[config.mk]
export PLATFORM = ihp-sg13g2
export DESIGN_NAME = uart_parity_tx
export DESIGN_NICKNAME = d
export VERILOG_FILES = /design/src/rtl/uart_pkg.sv /design/src/rtl/eight_bit_parity_generator.sv /design/src/rtl/uart_parity_tx.sv
export SDC_FILE = /design/constraint.sdc
export NUM_CORES = 1
export LEC_CHECK = 0
export ABC_AREA = 1
export BUFFER_PORTS_ARGS = -buffer_cell sg13g2_buf_4
export CAP_MARGIN = 20
export CORE_ASPECT_RATIO = 0.5
export CORE_MARGIN = 20
export CORE_UTILIZATION = 33
export CTS_BUF_LIST = sg13g2_buf_2 sg13g2_buf_4 sg13g2_buf_8
export CTS_CLUSTER_DIAMETER = 80
export DETAILED_ROUTE_END_ITERATION = 10
export PLACE_DENSITY_LB_ADDON = 0.05
export SLEW_MARGIN = 20
export SYNTH_ARGS = -nofsm -noshare
export SYNTH_HDL_FRONTEND = slang
export SYNTH_SLANG_ARGS = --single-unit
[constraint.sdc]
create_clock -name clk -period 2.3 [get_ports clk]
set_input_delay 0.115 -clock clk [delete_from_list [all_inputs] [get_ports clk]]
set_output_delay 0.115 -clock clk [all_outputs]
set_load 0.005 [all_outputs]
[src/rtl/uart_pkg.sv]
`default_nettype none
// +--------------------------------------------------------------------+
// | uart_pkg : shared UART states, line levels and parity helper       |
// | Revision : 1.0                                                     |
// +--------------------------------------------------------------------+
package uart_pkg;

  localparam int   DATA_BITS   = 8;
  localparam logic START_LEVEL = 1'b0;
  localparam logic STOP_LEVEL  = 1'b1;
  localparam logic IDLE_LEVEL  = 1'b1;

  typedef enum logic [2:0] {
    IDLE   = 3'd0,
    START  = 3'd1,
    DATA   = 3'd2,
    PARITY = 3'd3,
    STOP   = 3'd4
  } tx_state_t;

  function automatic logic even_parity(input logic [DATA_BITS-1:0] b);
    return ^b;
  endfunction

endpackage
`default_nettype wire

[src/rtl/eight_bit_parity_generator.sv]
`default_nettype none
// +--------------------------------------------------------------------+
// | eight_bit_parity_generator : byte -> {even parity, byte}           |
// | Revision : 1.0                                                     |
// +--------------------------------------------------------------------+
module eight_bit_parity_generator
  import uart_pkg::*;
(
  input  logic [7:0] data_in,
  output logic [8:0] frame_out
);

  assign frame_out = {even_parity(data_in), data_in};

endmodule
`default_nettype wire

[src/rtl/uart_parity_tx.sv]
`default_nettype none
// +--------------------------------------------------------------------+
// | uart_parity_tx : 8E1 UART transmitter with registered line outputs |
// | Revision : 1.0                                                     |
// +--------------------------------------------------------------------+
module uart_parity_tx #(
  parameter int CLKS_PER_BIT = 434,
  parameter int DATA_BITS    = uart_pkg::DATA_BITS
) (
  input  logic       clk,
  input  logic       rst,
  input  logic       tx_start,
  input  logic [7:0] tx_data,
  output logic       tx_serial,
  output logic       tx_busy,
  output logic       tx_done
);
  import uart_pkg::*;

  localparam int CNT_W = $clog2(CLKS_PER_BIT);

  tx_state_t        state_q, state_d;
  logic [CNT_W-1:0] cnt_q, cnt_d;
  logic [2:0]       bit_idx_q, bit_idx_d;
  logic [7:0]       shift_q, shift_d;
  logic             parity_q, parity_d;
  logic             tx_serial_q, tx_serial_d;
  logic             tx_busy_q, tx_busy_d;
  logic             tx_done_q, tx_done_d;
  logic [8:0]       frame_w;
  logic             last_cycle_w;

  eight_bit_parity_generator u_parity_gen (
    .data_in   (tx_data),
    .frame_out (frame_w)
  );

  assign last_cycle_w = (cnt_q == CNT_W'(CLKS_PER_BIT - 1));

  always_ff @(posedge clk) begin
    if (rst) begin
      state_q     <= IDLE;
      cnt_q       <= '0;
      bit_idx_q   <= '0;
      shift_q     <= '0;
      parity_q    <= 1'b0;
      tx_serial_q <= IDLE_LEVEL;
      tx_busy_q   <= 1'b0;
      tx_done_q   <= 1'b0;
    end else begin
      state_q     <= state_d;
      cnt_q       <= cnt_d;
      bit_idx_q   <= bit_idx_d;
      shift_q     <= shift_d;
      parity_q    <= parity_d;
      tx_serial_q <= tx_serial_d;
      tx_busy_q   <= tx_busy_d;
      tx_done_q   <= tx_done_d;
    end
  end

  always_comb begin
    state_d   = state_q;
    cnt_d     = cnt_q;
    bit_idx_d = bit_idx_q;
    shift_d   = shift_q;
    parity_d  = parity_q;
    if (state_q == IDLE) begin
      if (tx_start) begin
        state_d   = START;
        cnt_d     = '0;
        bit_idx_d = '0;
        shift_d   = frame_w[7:0];
        parity_d  = frame_w[8];
      end
    end else if (last_cycle_w) begin
      cnt_d = '0;
      case (state_q)
        START: begin
          state_d   = DATA;
          bit_idx_d = '0;
        end
        DATA: begin
          if (bit_idx_q == 3'(DATA_BITS - 1)) state_d = PARITY;
          else                                 bit_idx_d = bit_idx_q + 3'd1;
        end
        PARITY:  state_d = STOP;
        default: state_d = IDLE;
      endcase
    end else begin
      cnt_d = cnt_q + CNT_W'(1);
    end
  end

  // Outputs are decoded from the next state so the line changes on the same edge as the state.
  always_comb begin
    tx_serial_d = IDLE_LEVEL;
    case (state_d)
      START:   tx_serial_d = START_LEVEL;
      DATA:    tx_serial_d = shift_d[bit_idx_d];
      PARITY:  tx_serial_d = parity_d;
      STOP:    tx_serial_d = STOP_LEVEL;
      default: tx_serial_d = IDLE_LEVEL;
    endcase
    tx_busy_d = (state_d != IDLE);
    tx_done_d = (state_q == STOP) && last_cycle_w;
  end

  assign tx_serial = tx_serial_q;
  assign tx_busy   = tx_busy_q;
  assign tx_done   = tx_done_q;

endmodule
`default_nettype wire

* Word-level counts from Yosys, hierarchy flattened
Index checks and enable logic that the tools add are counted.
** Storage, ports and cells
- Bits in registers :: 27
- Bits of input ports :: 11
** Operators by class
- Order comparisons :: 1
- Reductions and logical operators :: 4
- Add/sub/neg operators :: 2
- Eq/ne operators :: 10
- Multiplexer cells :: 20
** Operator list (count)
- $mux W9 :: 3
- $mux W3 :: 8
- $mux W8 :: 2
- $eq A3 B2 Y1 const B :: 4
- $add A9 B1 Y9 const B :: 1
- $eq A9 B9 Y1 const B :: 1
- $pmux W3 S3 :: 1
- $reduce_xor A8 Y1 :: 1
- $eq A3 B1 Y1 const B :: 2
- $eq A3 B3 Y1 const B :: 2
- $pmux W3 S2 :: 1
- $lt A3 B4 Y1 const B :: 1
- $add A3 B1 Y3 const B :: 1
- $bmux W1 S3 :: 1
- $logic_not A3 Y1 :: 1
- $mux W1 :: 3
- $pmux W1 S3 :: 1
- $reduce_bool A3 Y1 :: 1
- $ne A2 B2 Y1 const B :: 1
- $logic_and A1 B1 Y1 :: 1

* Depth between registers and ports, before layout
Gate-level depths: netlist of the first run.
- Depth in word-level cells :: 8
- Gate-level depth with buffers :: 14

* By module
A second synthesis of the first run with hierarchy kept.
** Unflattened totals
- Cell total of the unflattened synthesis :: 213
- Area total of the unflattened synthesis :: 2928.3 um^2
** Modules (own cells, without submodules)
- uart_parity_tx :: cells an instance 190, times used 1, area each 2696.1 um^2
- eight_bit_parity_generator :: cells an instance 23, times used 1, area each 232.2 um^2

* Least setup slack after synthesis of the first run
Ideal clock, no wire load.
- Kind :: register to register
- From :: reg cnt_q[0]
- To :: reg tx_serial_q (netlist: tx_serial)
- Stages on the path, launching flop included :: 13
- Arrival :: 1138 ps
- Clock period less this slack :: 1255 ps
- Setup slack :: 1045 ps
- Library setup time :: 117 ps
- Required time :: 2183 ps
- Cells stage by stage :: dfrbpq_1 nand2_2 nor2_2 nand3_1 nor2_2 nand3_1 nand3_1 nand2_1 nand3_1 nand3_1 nand3_1 nand2_1 nand2_1
** On the way
- Cells in the longest elaborated chain, start to end :: 6
- Elaborated cells on any way between the ends :: 11
- Those cells by class :: eq/ne: 4; mux: 7
** Ends and longest elaborated chain
- start: declaration :: RTL line uart_parity_tx.sv:23 : logic [CNT_W-1:0] cnt_q, cnt_d;
- start signal: assignment :: RTL line uart_parity_tx.sv:52 : cnt_q <= cnt_d;
- $eq A9 B9 Y1 (*) :: RTL line uart_parity_tx.sv:38 : assign last_cycle_w = (cnt_q == CNT_W'(CLKS_PER_BIT - 1));
- $mux W3 :: RTL line uart_parity_tx.sv:76 : end else if (last_cycle_w) begin
- $mux W3 :: RTL line uart_parity_tx.sv:68 : if (state_q == IDLE) begin
- $bmux W1 S3 :: RTL line uart_parity_tx.sv:100 : DATA: tx_serial_d = shift_d[bit_idx_d];
- $mux W1 (not written as such) :: RTL line uart_parity_tx.sv:100
- $pmux W1 S3 (*) :: RTL line uart_parity_tx.sv:98 : case (state_d)
- end signal: assignment :: RTL line uart_parity_tx.sv:56 : tx_serial_q <= tx_serial_d;
- end: declaration :: RTL line uart_parity_tx.sv:27 : logic tx_serial_q, tx_serial_d;
Every way passes the cells marked *; elsewhere a longest branch is shown, timed or not. The select of a mux whose other input is x is not followed.
A chain may end at the register's enable or synchronous reset.

* Worst setup path in the final report of the first run
Ends and elaborated chain as after synthesis.

==> impl_metrics.csv, run 1 <==
group,metric,value,unit
power,vdd_ir_drop_max,3.62,mV
detailed_routing,via_per_inst,5.14,
timing,final-hold-violation-count,0,
die,die_w,170,um
grt,use_metal2,0.101,
synth,yosysTopAreaCell,"dfrbpq_1",
placed_design,dpl_cell_area,0.00317,sq mm
setup_path,critPathKind,"flop to flop",
worst_hold_path,min_from,"rst",
die,n_tap_cell,0,
detailed_routing,ant_nets,0,
setup_path,crit_fanout,6,
timing,slew_headroom,0.890,
placed_design,port_buffers,13,
finish,final_nets,259,
finish,fin_area,0.00325,sq mm
cts,clock_sink_count,27,
setup_path,crit_path_end_kind,"flop",
die,ios,14,
grt,top_usage_layer,"Metal2",
timing,report.final.setup_viol,0,
finish,area_delta_synth_final,16.5,%
cts,clk_latency,0.20,ns
cts,cts_tree,"done",
grt,grt_pass1_vias,1403,
synth,ys_seq_area_frac,0.475,
worst_hold_path,hp-class,"input pin to flop",
synth,netlist_area,0.00279,sq mm
power,p_leak,292,nW
timing,drv_slew,0,
die,rows,16,
detailed_routing,drc,0,
grt,grt_max_degree,9,
synth,ys_seq_elements,27,
setup_path,critPathSlowestCell,"dfrbpq_1",
power,comb_power_share,0.102,
finish,drive_above_1_share,0.113,
setup_path,critPathArrivalTime,1.60,ns
power,seqPwrFrac,0.703,
timing,skew,0.00683,ns
power,intPower,0.000778,W
power,p_clk_frac,0.195,
setup_path,r2r_start,"cnt_q[0]",
setup_path,cp.required,2.38,ns
setup_path,r2r-end,"tx_serial",
timing,fanout_violations,0,
synth,synth.avg_cell_area,13.9,sq um
setup_path,crit_top_cell,"nand3_1",
finish,utilization,0.414,
die,core_region_area,0.00784,sq mm
detailed_routing,dr.pass1.iters,4,
placed_design,dp_hpwl,3900,um
run,drv_cap,0,
timing,rsz0062_at_grt,"false",
grt,grt_pass1_wl,8310,um
synth,ys_top_cells_by_count,"inv_1, nor2_1, dfrbpq_1",
grt,groute.layer.metal3.usage,0.0694,
timing,min_period,1.52,ns
setup_path,ff2ff_setup_slack,0.78,ns
worst_hold_path,hold_path_depth,2,
cts,ctsResizeCount,0,
detailed_routing,routed-via-count,1269,
finish,antennaDiodeCount,0,
cts,cts_hold_buf,0,
timing,clock.fmax,0.660,GHz
timing,final.setup.tns,0,ns
setup_path,critPathMaxStageDelay,0.24,ns
timing,whs,0.0750,ns
synth,synth.area.top_cells,"dfrbpq_1, nor2_1, inv_1",
cts,ctsRootBufferMaster,"buf_4",
power,switching_share,0.171,
power,power_density,289,mW/mm^2
grt,grt.metal4_usage,0,
die,die_area,0.0178,sq mm
timing,min_period_over_period,0.659,
placed_design,globalplace.congestion,0.492,
cts,clk_pin_slew,0.05,ns
grt,antenna_found_initial,0,
synth,synth.most_common_cell,"inv_1",
detailed_routing,wirelength,4810,um
cts,cts_buffers,5,
timing,worst_pin_slew,0.276,ns
detailed_routing,dr.first_iter.drc_count,84,
synth,synthCells,201,
setup_path,worstPathCellList,"nand2_2 > nor2_2 > nand3_1 > nor2_2 > nand3_1 > nand3_1 > nand2b_1 > nand3_1 > nand3_1 > nand3_1 > nand2_1 > nand2_1",
grt,grt-ovfl-total,0,
cts,cts_setup_buffers,0,
setup_path,worstSetupStartpointType,"flop",
cts,clock_path_buffers,2,
setup_path,reg2reg_depth,12,
power,power.net_switching,0.000160,W
die,initial_core_util,0.356,
status,outcome,"completed",
cts,htree_num_levels,2,
synth,yosysTopAreaCellShare,0.475,
synth,yosysWarnings,1,
synth,ys.flop_type,"dfrbpq_1",
worst_hold_path,min_to,"cnt_q[2]",
detailed_routing,wl_per_cell,19.5,um
synth,synth_cell_types,25,
grt,grtUsageTotal,0.0416,
die,die_height,105,um
## final cells by class
class,count,area (sq um)
tie,27,196
fill,518,4590
multi-input combinational,138,1260
clock inverter,1,5.44
clock buffer,5,72.6
timing repair buffer,17,218
sequential,27,1320
inverter,32,176
## power groups by stage
stage          clock network, W   logic, W  registers (W)
2_1_floorplan                 0  0.0000631       0.000668
4_1_cts                0.000196  0.0000966       0.000659
5_1_grt                0.000213   0.000110       0.000659
6_report               0.000183  0.0000962       0.000660
3_3_place_gp                  0  0.0000960       0.000668
3_5_place_dp                  0  0.0000963       0.000669
## layout by cell type (no fill, tap or decap), types with 5 or more instances in the layout
cell / instances
nor2_1: 28
a21oi_1: 11
dfrbpq_1: 27
inv_1: 32
nor2_2: 5
tiehi: 27
nand2_1: 20
and2_1: 6
nand2b_1: 8
buf_4: 18
nand3_1: 14
o21ai_1: 16
xnor2_1: 7
## kinds of logic (layout without fill, tap and decap cells)
group / count (synthesis) / after routing / synth area share
AO/OA/AOI/OAI: 30 / 30 / 0.101
XOR/XNOR: 9 / 9 / 0.0469
buffers and inverters: 35 / 55 / 0.0716
flip-flops: 27 / 27 / 0.475
other: 1 / 27 / 0.00260
AND/OR/NAND/NOR: 99 / 99 / 0.303
## layer usage
layer   wire length, um  up-vias
Metal3             2290       11
Metal4               34        0
Metal2             2480      529
Metal5                0        -
Metal1                -      729
## worst max-delay path: cells and delay by family (launching register included)
family | cells | cell delay (ns)
AND/OR/NAND/NOR | 12 | 1.15
flip-flops | 1 | 0.24
## state kept, by name, summed over array words and instances (netlist names)
register,count
cnt_q,9
shift_q,8
bit_idx_q,3
state_q,3
parity_q,1
tx_busy,1
tx_done,1
tx_serial,1
## stage by stage
stage               total power, W  worst slack, ns  cells
floorplan                 0.000731             1.04    227
global placement          0.000765            0.856    241
detailed placement        0.000765            0.837    241
CTS                       0.000952            0.819    247
global route              0.000982            0.628    247
finish                    0.000939            0.785    247
## how the worst max path moves through the flow
stage | startpoint | to | slack, ns | cells after the start
6_report | cnt_q[0] | tx_serial | 0.78 | 12
5_1_grt | cnt_q[5] | tx_serial | 0.63 | 12
3_5_place_dp | cnt_q[8] | tx_serial | 0.84 | 12
2_1_floorplan | cnt_q[0] | tx_serial | 1.04 | 12
4_1_cts | cnt_q[5] | tx_serial | 0.82 | 12
3_3_place_gp | state_q[1] | tx_serial | 0.86 | 12
(Power assumes the default switching activity.)
==> inputs of run 2 (changes only) <==
==> constraint.sdc (replaced) <==
create_clock -name clk -period 1.4 [get_ports clk]
set_input_delay 0.07 -clock clk [delete_from_list [all_inputs] [get_ports clk]]
set_output_delay 0.07 -clock clk [all_outputs]
set_load 0.005 [all_outputs]
==> impl_metrics.csv, run 2 (same netlist as run 1, synthesis figures left out) <==
group,metric,value,unit
setup_path,r2r_start,"state_q[1]",
timing,clock.fmax,0.746,GHz
die,rows,16,
power,seqPwrFrac,0.697,
worst_hold_path,min_from,"rst",
setup_path,r2r-end,"tx_serial",
power,p_clk_frac,0.195,
setup_path,critPathArrivalTime,1.43,ns
die,die_w,170,um
power,comb_power_share,0.108,
detailed_routing,wirelength,4830,um
power,power.net_switching,0.000267,W
finish,regMostFlops,"cnt_q",
finish,final_common_cell,"inv_1",
timing,whs,0.0160,ns
setup_path,endpoint,"tx_serial",
setup_path,critPathLaunch,"state_q[1]",
cts,clock_sink_count,27,
cts,clk_pin_slew,0.05,ns
setup_path,reg2reg_depth,12,
run,drv_cap,0,
setup_path,worstSetupStartpointType,"flop",
die,ios,14,
cts,clock_path_buffers,2,
die,initial_core_util,0.356,
timing,drv_slew,0,
finish,most-common-layout-cells,"inv_1, nor2_1, tiehi",
finish,area_delta_synth_final,24.1,%
cts,cts_buffers,5,
power,power_density,450,mW/mm^2
detailed_routing,drc,0,
timing,timing.final.ws_setup,0.0599,ns
grt,grt_max_degree,9,
detailed_routing,wl_metal4,60,um
placed_design,dp_hpwl,3760,um
die,core_region_area,0.00784,sq mm
timing,slew_headroom,0.916,
timing,final-hold-violation-count,0,
setup_path,cp.required,1.49,ns
timing,min_period_over_period,0.957,
power,intPower,0.00129,W
cts,ctsRootBufferMaster,"buf_4",
cts,htree_num_levels,2,
detailed_routing,metal2_length,2380,um
detailed_routing,wl_per_cell,18.0,um
detailed_routing,dr.pass1.iters,4,
grt,antenna_found_initial,0,
detailed_routing,ant_nets,0,
worst_hold_path,hp-class,"input pin to flop",
detailed_routing,via_per_inst,5.23,
detailed_routing,metal3_length,2390,um
cts,clk_latency,0.20,ns
die,die_height,105,um
finish,final_nets,281,
finish,utilization,0.441,
grt,grtUsageTotal,0.0404,
finish,reg.largest.list,"cnt_q (9), shift_q (8)",
placed_design,port_buffers,13,
grt,grt_pass1_wl,8220,um
timing,skew,0.00610,ns
setup_path,critPathKind,"flop to flop",
timing,rsz0062_at_grt,"true",
cts,cts_tree,"done",
finish,drive_above_1_share,0.160,
detailed_routing,routed-via-count,1407,
power,vdd_ir_drop_max,4.89,mV
finish,fillers,511,
finish,antennaDiodeCount,0,
power,switching_share,0.171,
finish,largest_register_ffs,9,
setup_path,crit_path_end_kind,"flop",
detailed_routing,dr.first_iter.drc_count,68,
timing,worst_pin_slew,0.210,ns
die,n_tap_cell,0,
placed_design,globalplace.congestion,0.492,
setup_path,ff2ff_setup_slack,0.06,ns
timing,report.final.setup_viol,0,
status,outcome,"completed",
timing,fanout_violations,0,
power,p_leak,282,nW
setup_path,crit_fanout,8,
placed_design,dp_slack,0.00784,ns
timing,min_period,1.34,ns
grt,grt_pass1_vias,1463,
die,die_area,0.0178,sq mm
grt,grt-ovfl-total,0,
## run 2: routing by layer
metal,up-vias,track usage,part of all wire
Metal5,-,0,0
Metal4,0,0,0.012
Metal3,16,0.0715,0.49
Metal2,619,0.0926,0.49
Metal1,772,-,-
## run 2: per-stage QoR
| step | std cells | power [W] | cell area, sq um | TNS (ns) |
|---|---|---|---|---|
| detailed placement | 253 | 0.00126 | 3260 | 0 |
| CTS | 262 | 0.00157 | 3360 | 0 |
| global placement | 253 | 0.00126 | 3260 | -0.0160 |
| finish | 269 | 0.00156 | 3460 | 0 |
| floorplan | 227 | 0.00120 | 2980 | 0 |
| global route | 269 | 0.00163 | 3460 | -0.0972 |
## run 2: worst min path at each step
stage          cells past startpoint        to  slack, ns
3_3_place_gp                       2  cnt_q[4]       0.23
5_1_grt                            2  cnt_q[4]      0.002
6_report                           2  cnt_q[4]       0.02
3_5_place_dp                       2  cnt_q[4]       0.23
4_1_cts                            2  cnt_q[4]      0.008
2_1_floorplan                      0   tx_busy       0.23
## run 2: layout make-up
type                            instances  area, sq um  area share
Tie cell                               27          196      0.0567
Clock inverter                          1         5.44     0.00157
Inverter                               32          176      0.0509
Sequential cell                        27         1330       0.386
Multi-Input combinational cell        138         1270       0.367
Timing Repair Buffer                   39          405       0.117
Clock buffer                            5         72.6      0.0210
## run 2: worst max-delay path, stage by stage, from the launching register on
cell,delay [ns]
dfrbpq_2,0.21
nor2_2,0.07
inv_1,0.05
nor2_2,0.10
nand2_2,0.11
buf_4,0.12
o21ai_1,0.16
nand2b_1,0.11
nand3_1,0.09
nand3_1,0.06
nand3_1,0.07
nand2_1,0.04
nand2_1,0.04
## run 2: timing repair
item | 4_1_cts | 5_1_grt
setup buffers | 3 | 7
endpoints found under the setup margin | 1 | 3
pin swaps | 2 | 11
gates resized for setup | 1 | 14
hold buffers | 0 | 0
## run 2: power groups by stage
stage | registers, W | logic [W] | clock network [W]
global placement | 0.00110 | 0.000162 | 0
floorplan | 0.00110 | 0.000104 | 0
global route | 0.00108 | 0.000191 | 0.000351
CTS | 0.00108 | 0.000165 | 0.000320
finish | 0.00108 | 0.000169 | 0.000303
detailed placement | 0.00110 | 0.000160 | 0
==> inputs of run 3 (changes only) <==
--- a/config.mk
+++ b/config.mk
@@ -14,6 +14,7 @@
 export CTS_BUF_LIST = sg13g2_buf_2 sg13g2_buf_4 sg13g2_buf_8
 export CTS_CLUSTER_DIAMETER = 80
 export DETAILED_ROUTE_END_ITERATION = 10
+export MAX_ROUTING_LAYER = Metal4
 export PLACE_DENSITY_LB_ADDON = 0.05
 export SLEW_MARGIN = 20
 export SYNTH_ARGS = -nofsm -noshare
==> impl_metrics.csv, run 3 (same netlist as run 1, synthesis figures left out) <==
group,metric,value,unit
cts,cts_tree,"done",
grt,grt-ovfl-total,0,
detailed_routing,dr.pass1.iters,4,
detailed_routing,dr.first_iter.drc_count,91,
finish,final_cells,269,
setup_path,ff2ff_setup_slack,0.08,ns
placed_design,dp_hpwl,3760,um
finish,fillers,511,
detailed_routing,ant_nets,0,
placed_design,dp_slack,0.00784,ns
worst_hold_path,hp-class,"input pin to flop",
finish,antennaDiodeCount,0,
grt,grt_max_degree,9,
grt,grt_pass1_vias,1475,
cts,cts_hold_buf,0,
cts,clk_pin_slew,0.05,ns
die,ios,14,
setup_path,critPathLaunch,"state_q[1]",
finish,largest_register_ffs,9,
timing,min_period_over_period,0.946,
power,p_leak,282,nW
timing,slew_headroom,0.917,
timing,fanout_violations,0,
cts,ctsRootBufferMaster,"buf_4",
setup_path,reg2reg_depth,12,
detailed_routing,wl_per_cell,17.9,um
placed_design,globalplace.congestion,0.607,
setup_path,crit_path_end_kind,"flop",
setup_path,worstSetupStartpointType,"flop",
cts,clock_sink_count,27,
detailed_routing,wirelength,4820,um
run,drv_cap,0,
finish,final_nets,281,
finish,final_common_cell,"inv_1",
detailed_routing,via_per_inst,5.25,
setup_path,crit_fanout,8,
placed_design,port_buffers,13,
die,initial_core_util,0.356,
die,n_tap_cell,0,
die,die_w,170,um
grt,antenna_found_initial,0,
timing,final-hold-violation-count,0,
grt,grtUsageTotal,0.0565,
finish,area_delta_synth_final,24.1,%
placed_design,placedCellCount,253,
detailed_routing,drc,0,
timing,worst_pin_slew,0.208,ns
die,core_region_area,0.00784,sq mm
cts,cts_buffers,5,
timing,min_period,1.32,ns
power,total_power,0.00156,W
detailed_routing,routed-via-count,1412,
setup_path,endpoint,"tx_serial",
die,die_area,0.0178,sq mm
timing,final.setup.tns,0,ns
finish,regMostFlops,"cnt_q",
timing,rsz0062_at_grt,"true",
setup_path,r2r_start,"state_q[1]",
die,rows,16,
cts,clk_latency,0.20,ns
setup_path,cp.required,1.49,ns
timing,timing.final.ws_setup,0.0751,ns
timing,skew,0.00588,ns
setup_path,r2r-end,"tx_serial",
finish,reg.largest.list,"cnt_q (9), shift_q (8)",
grt,grt_pass1_wl,8240,um
cts,clock_path_buffers,2,
cts,htree_num_levels,2,
setup_path,critPathKind,"flop to flop",
die,die_height,105,um
timing,clock.fmax,0.755,GHz
power,vdd_ir_drop_max,4.89,mV
status,outcome,"completed",
finish,drive_above_1_share,0.160,
timing,report.final.setup_viol,0,
finish,most-common-layout-cells,"inv_1, nor2_1, tiehi",
timing,drv_slew,0,
setup_path,critPathArrivalTime,1.41,ns
power,power_density,450,mW/mm^2
[run 3: worst min path at each step]
stage            start  endpoint  slack, ns  depth (start not counted)
2_1_floorplan  tx_busy   tx_busy       0.23                          0
3_3_place_gp       rst  cnt_q[4]       0.23                          2
3_5_place_dp       rst  cnt_q[4]       0.23                          2
4_1_cts            rst  cnt_q[4]      0.008                          2
5_1_grt            rst  cnt_q[4]      0.001                          2
6_report           rst  cnt_q[4]       0.02                          2
[run 3: critical path, cell delays in order (launching register included)]
cell,delay [ns]
dfrbpq_2,0.21
nor2_2,0.07
inv_1,0.05
nor2_2,0.10
nand2_2,0.11
buf_4,0.12
o21ai_1,0.13
nand4_1,0.12
nand3_1,0.08
nand3_1,0.10
nand3_1,0.05
nand2_1,0.05
nand2_1,0.03
[run 3: power breakdown]
part           switching (W)  total [W]  internal (W)
combinational      0.0000904   0.000169     0.0000785
clock               0.000167   0.000302      0.000134
sequential        0.00000796    0.00108       0.00108
total               0.000266    0.00156       0.00129
[run 3: through the flow]
step	utilization	hold WS, ns	cell area, sq um
after floorplan	-	0.225	2980
after global placement	0.416	0.226	3260
after detailed placement	0.416	0.226	3260
after CTS	0.429	0.00834	3360
after global routing	0.441	0.00142	3460
final	0.441	0.0161	3460
[run 3: final cells by class]
type | count | area, sq um | area share
flip-flops and latches | 27 | 1330 | 0.386
multi-input cells | 138 | 1270 | 0.367
repair buffers | 39 | 405 | 0.117
tie cells | 27 | 196 | 0.0567
inverters | 32 | 176 | 0.0509
clock buffers | 5 | 72.6 | 0.0210
clock inverters | 1 | 5.44 | 0.00157
[run 3: metal layers]
layer,part of all wire,vias to the layer above,global-route usage,routed length [um]
Metal5,0,-,-,0
Metal4,0.020,0,0,96
Metal3,0.50,20,0.0715,2390
Metal2,0.48,621,0.0929,2330
Metal1,-,771,-,-
[run 3: repair_timing]
| item | CTS | global route |
|---|---|---|
| pin swaps | 2 | 11 |
| setup buffers | 3 | 7 |
| setup endpoints to repair | 1 | 3 |
| resized for setup | 1 | 14 |
| hold endpoints to repair | 0 | 0 |
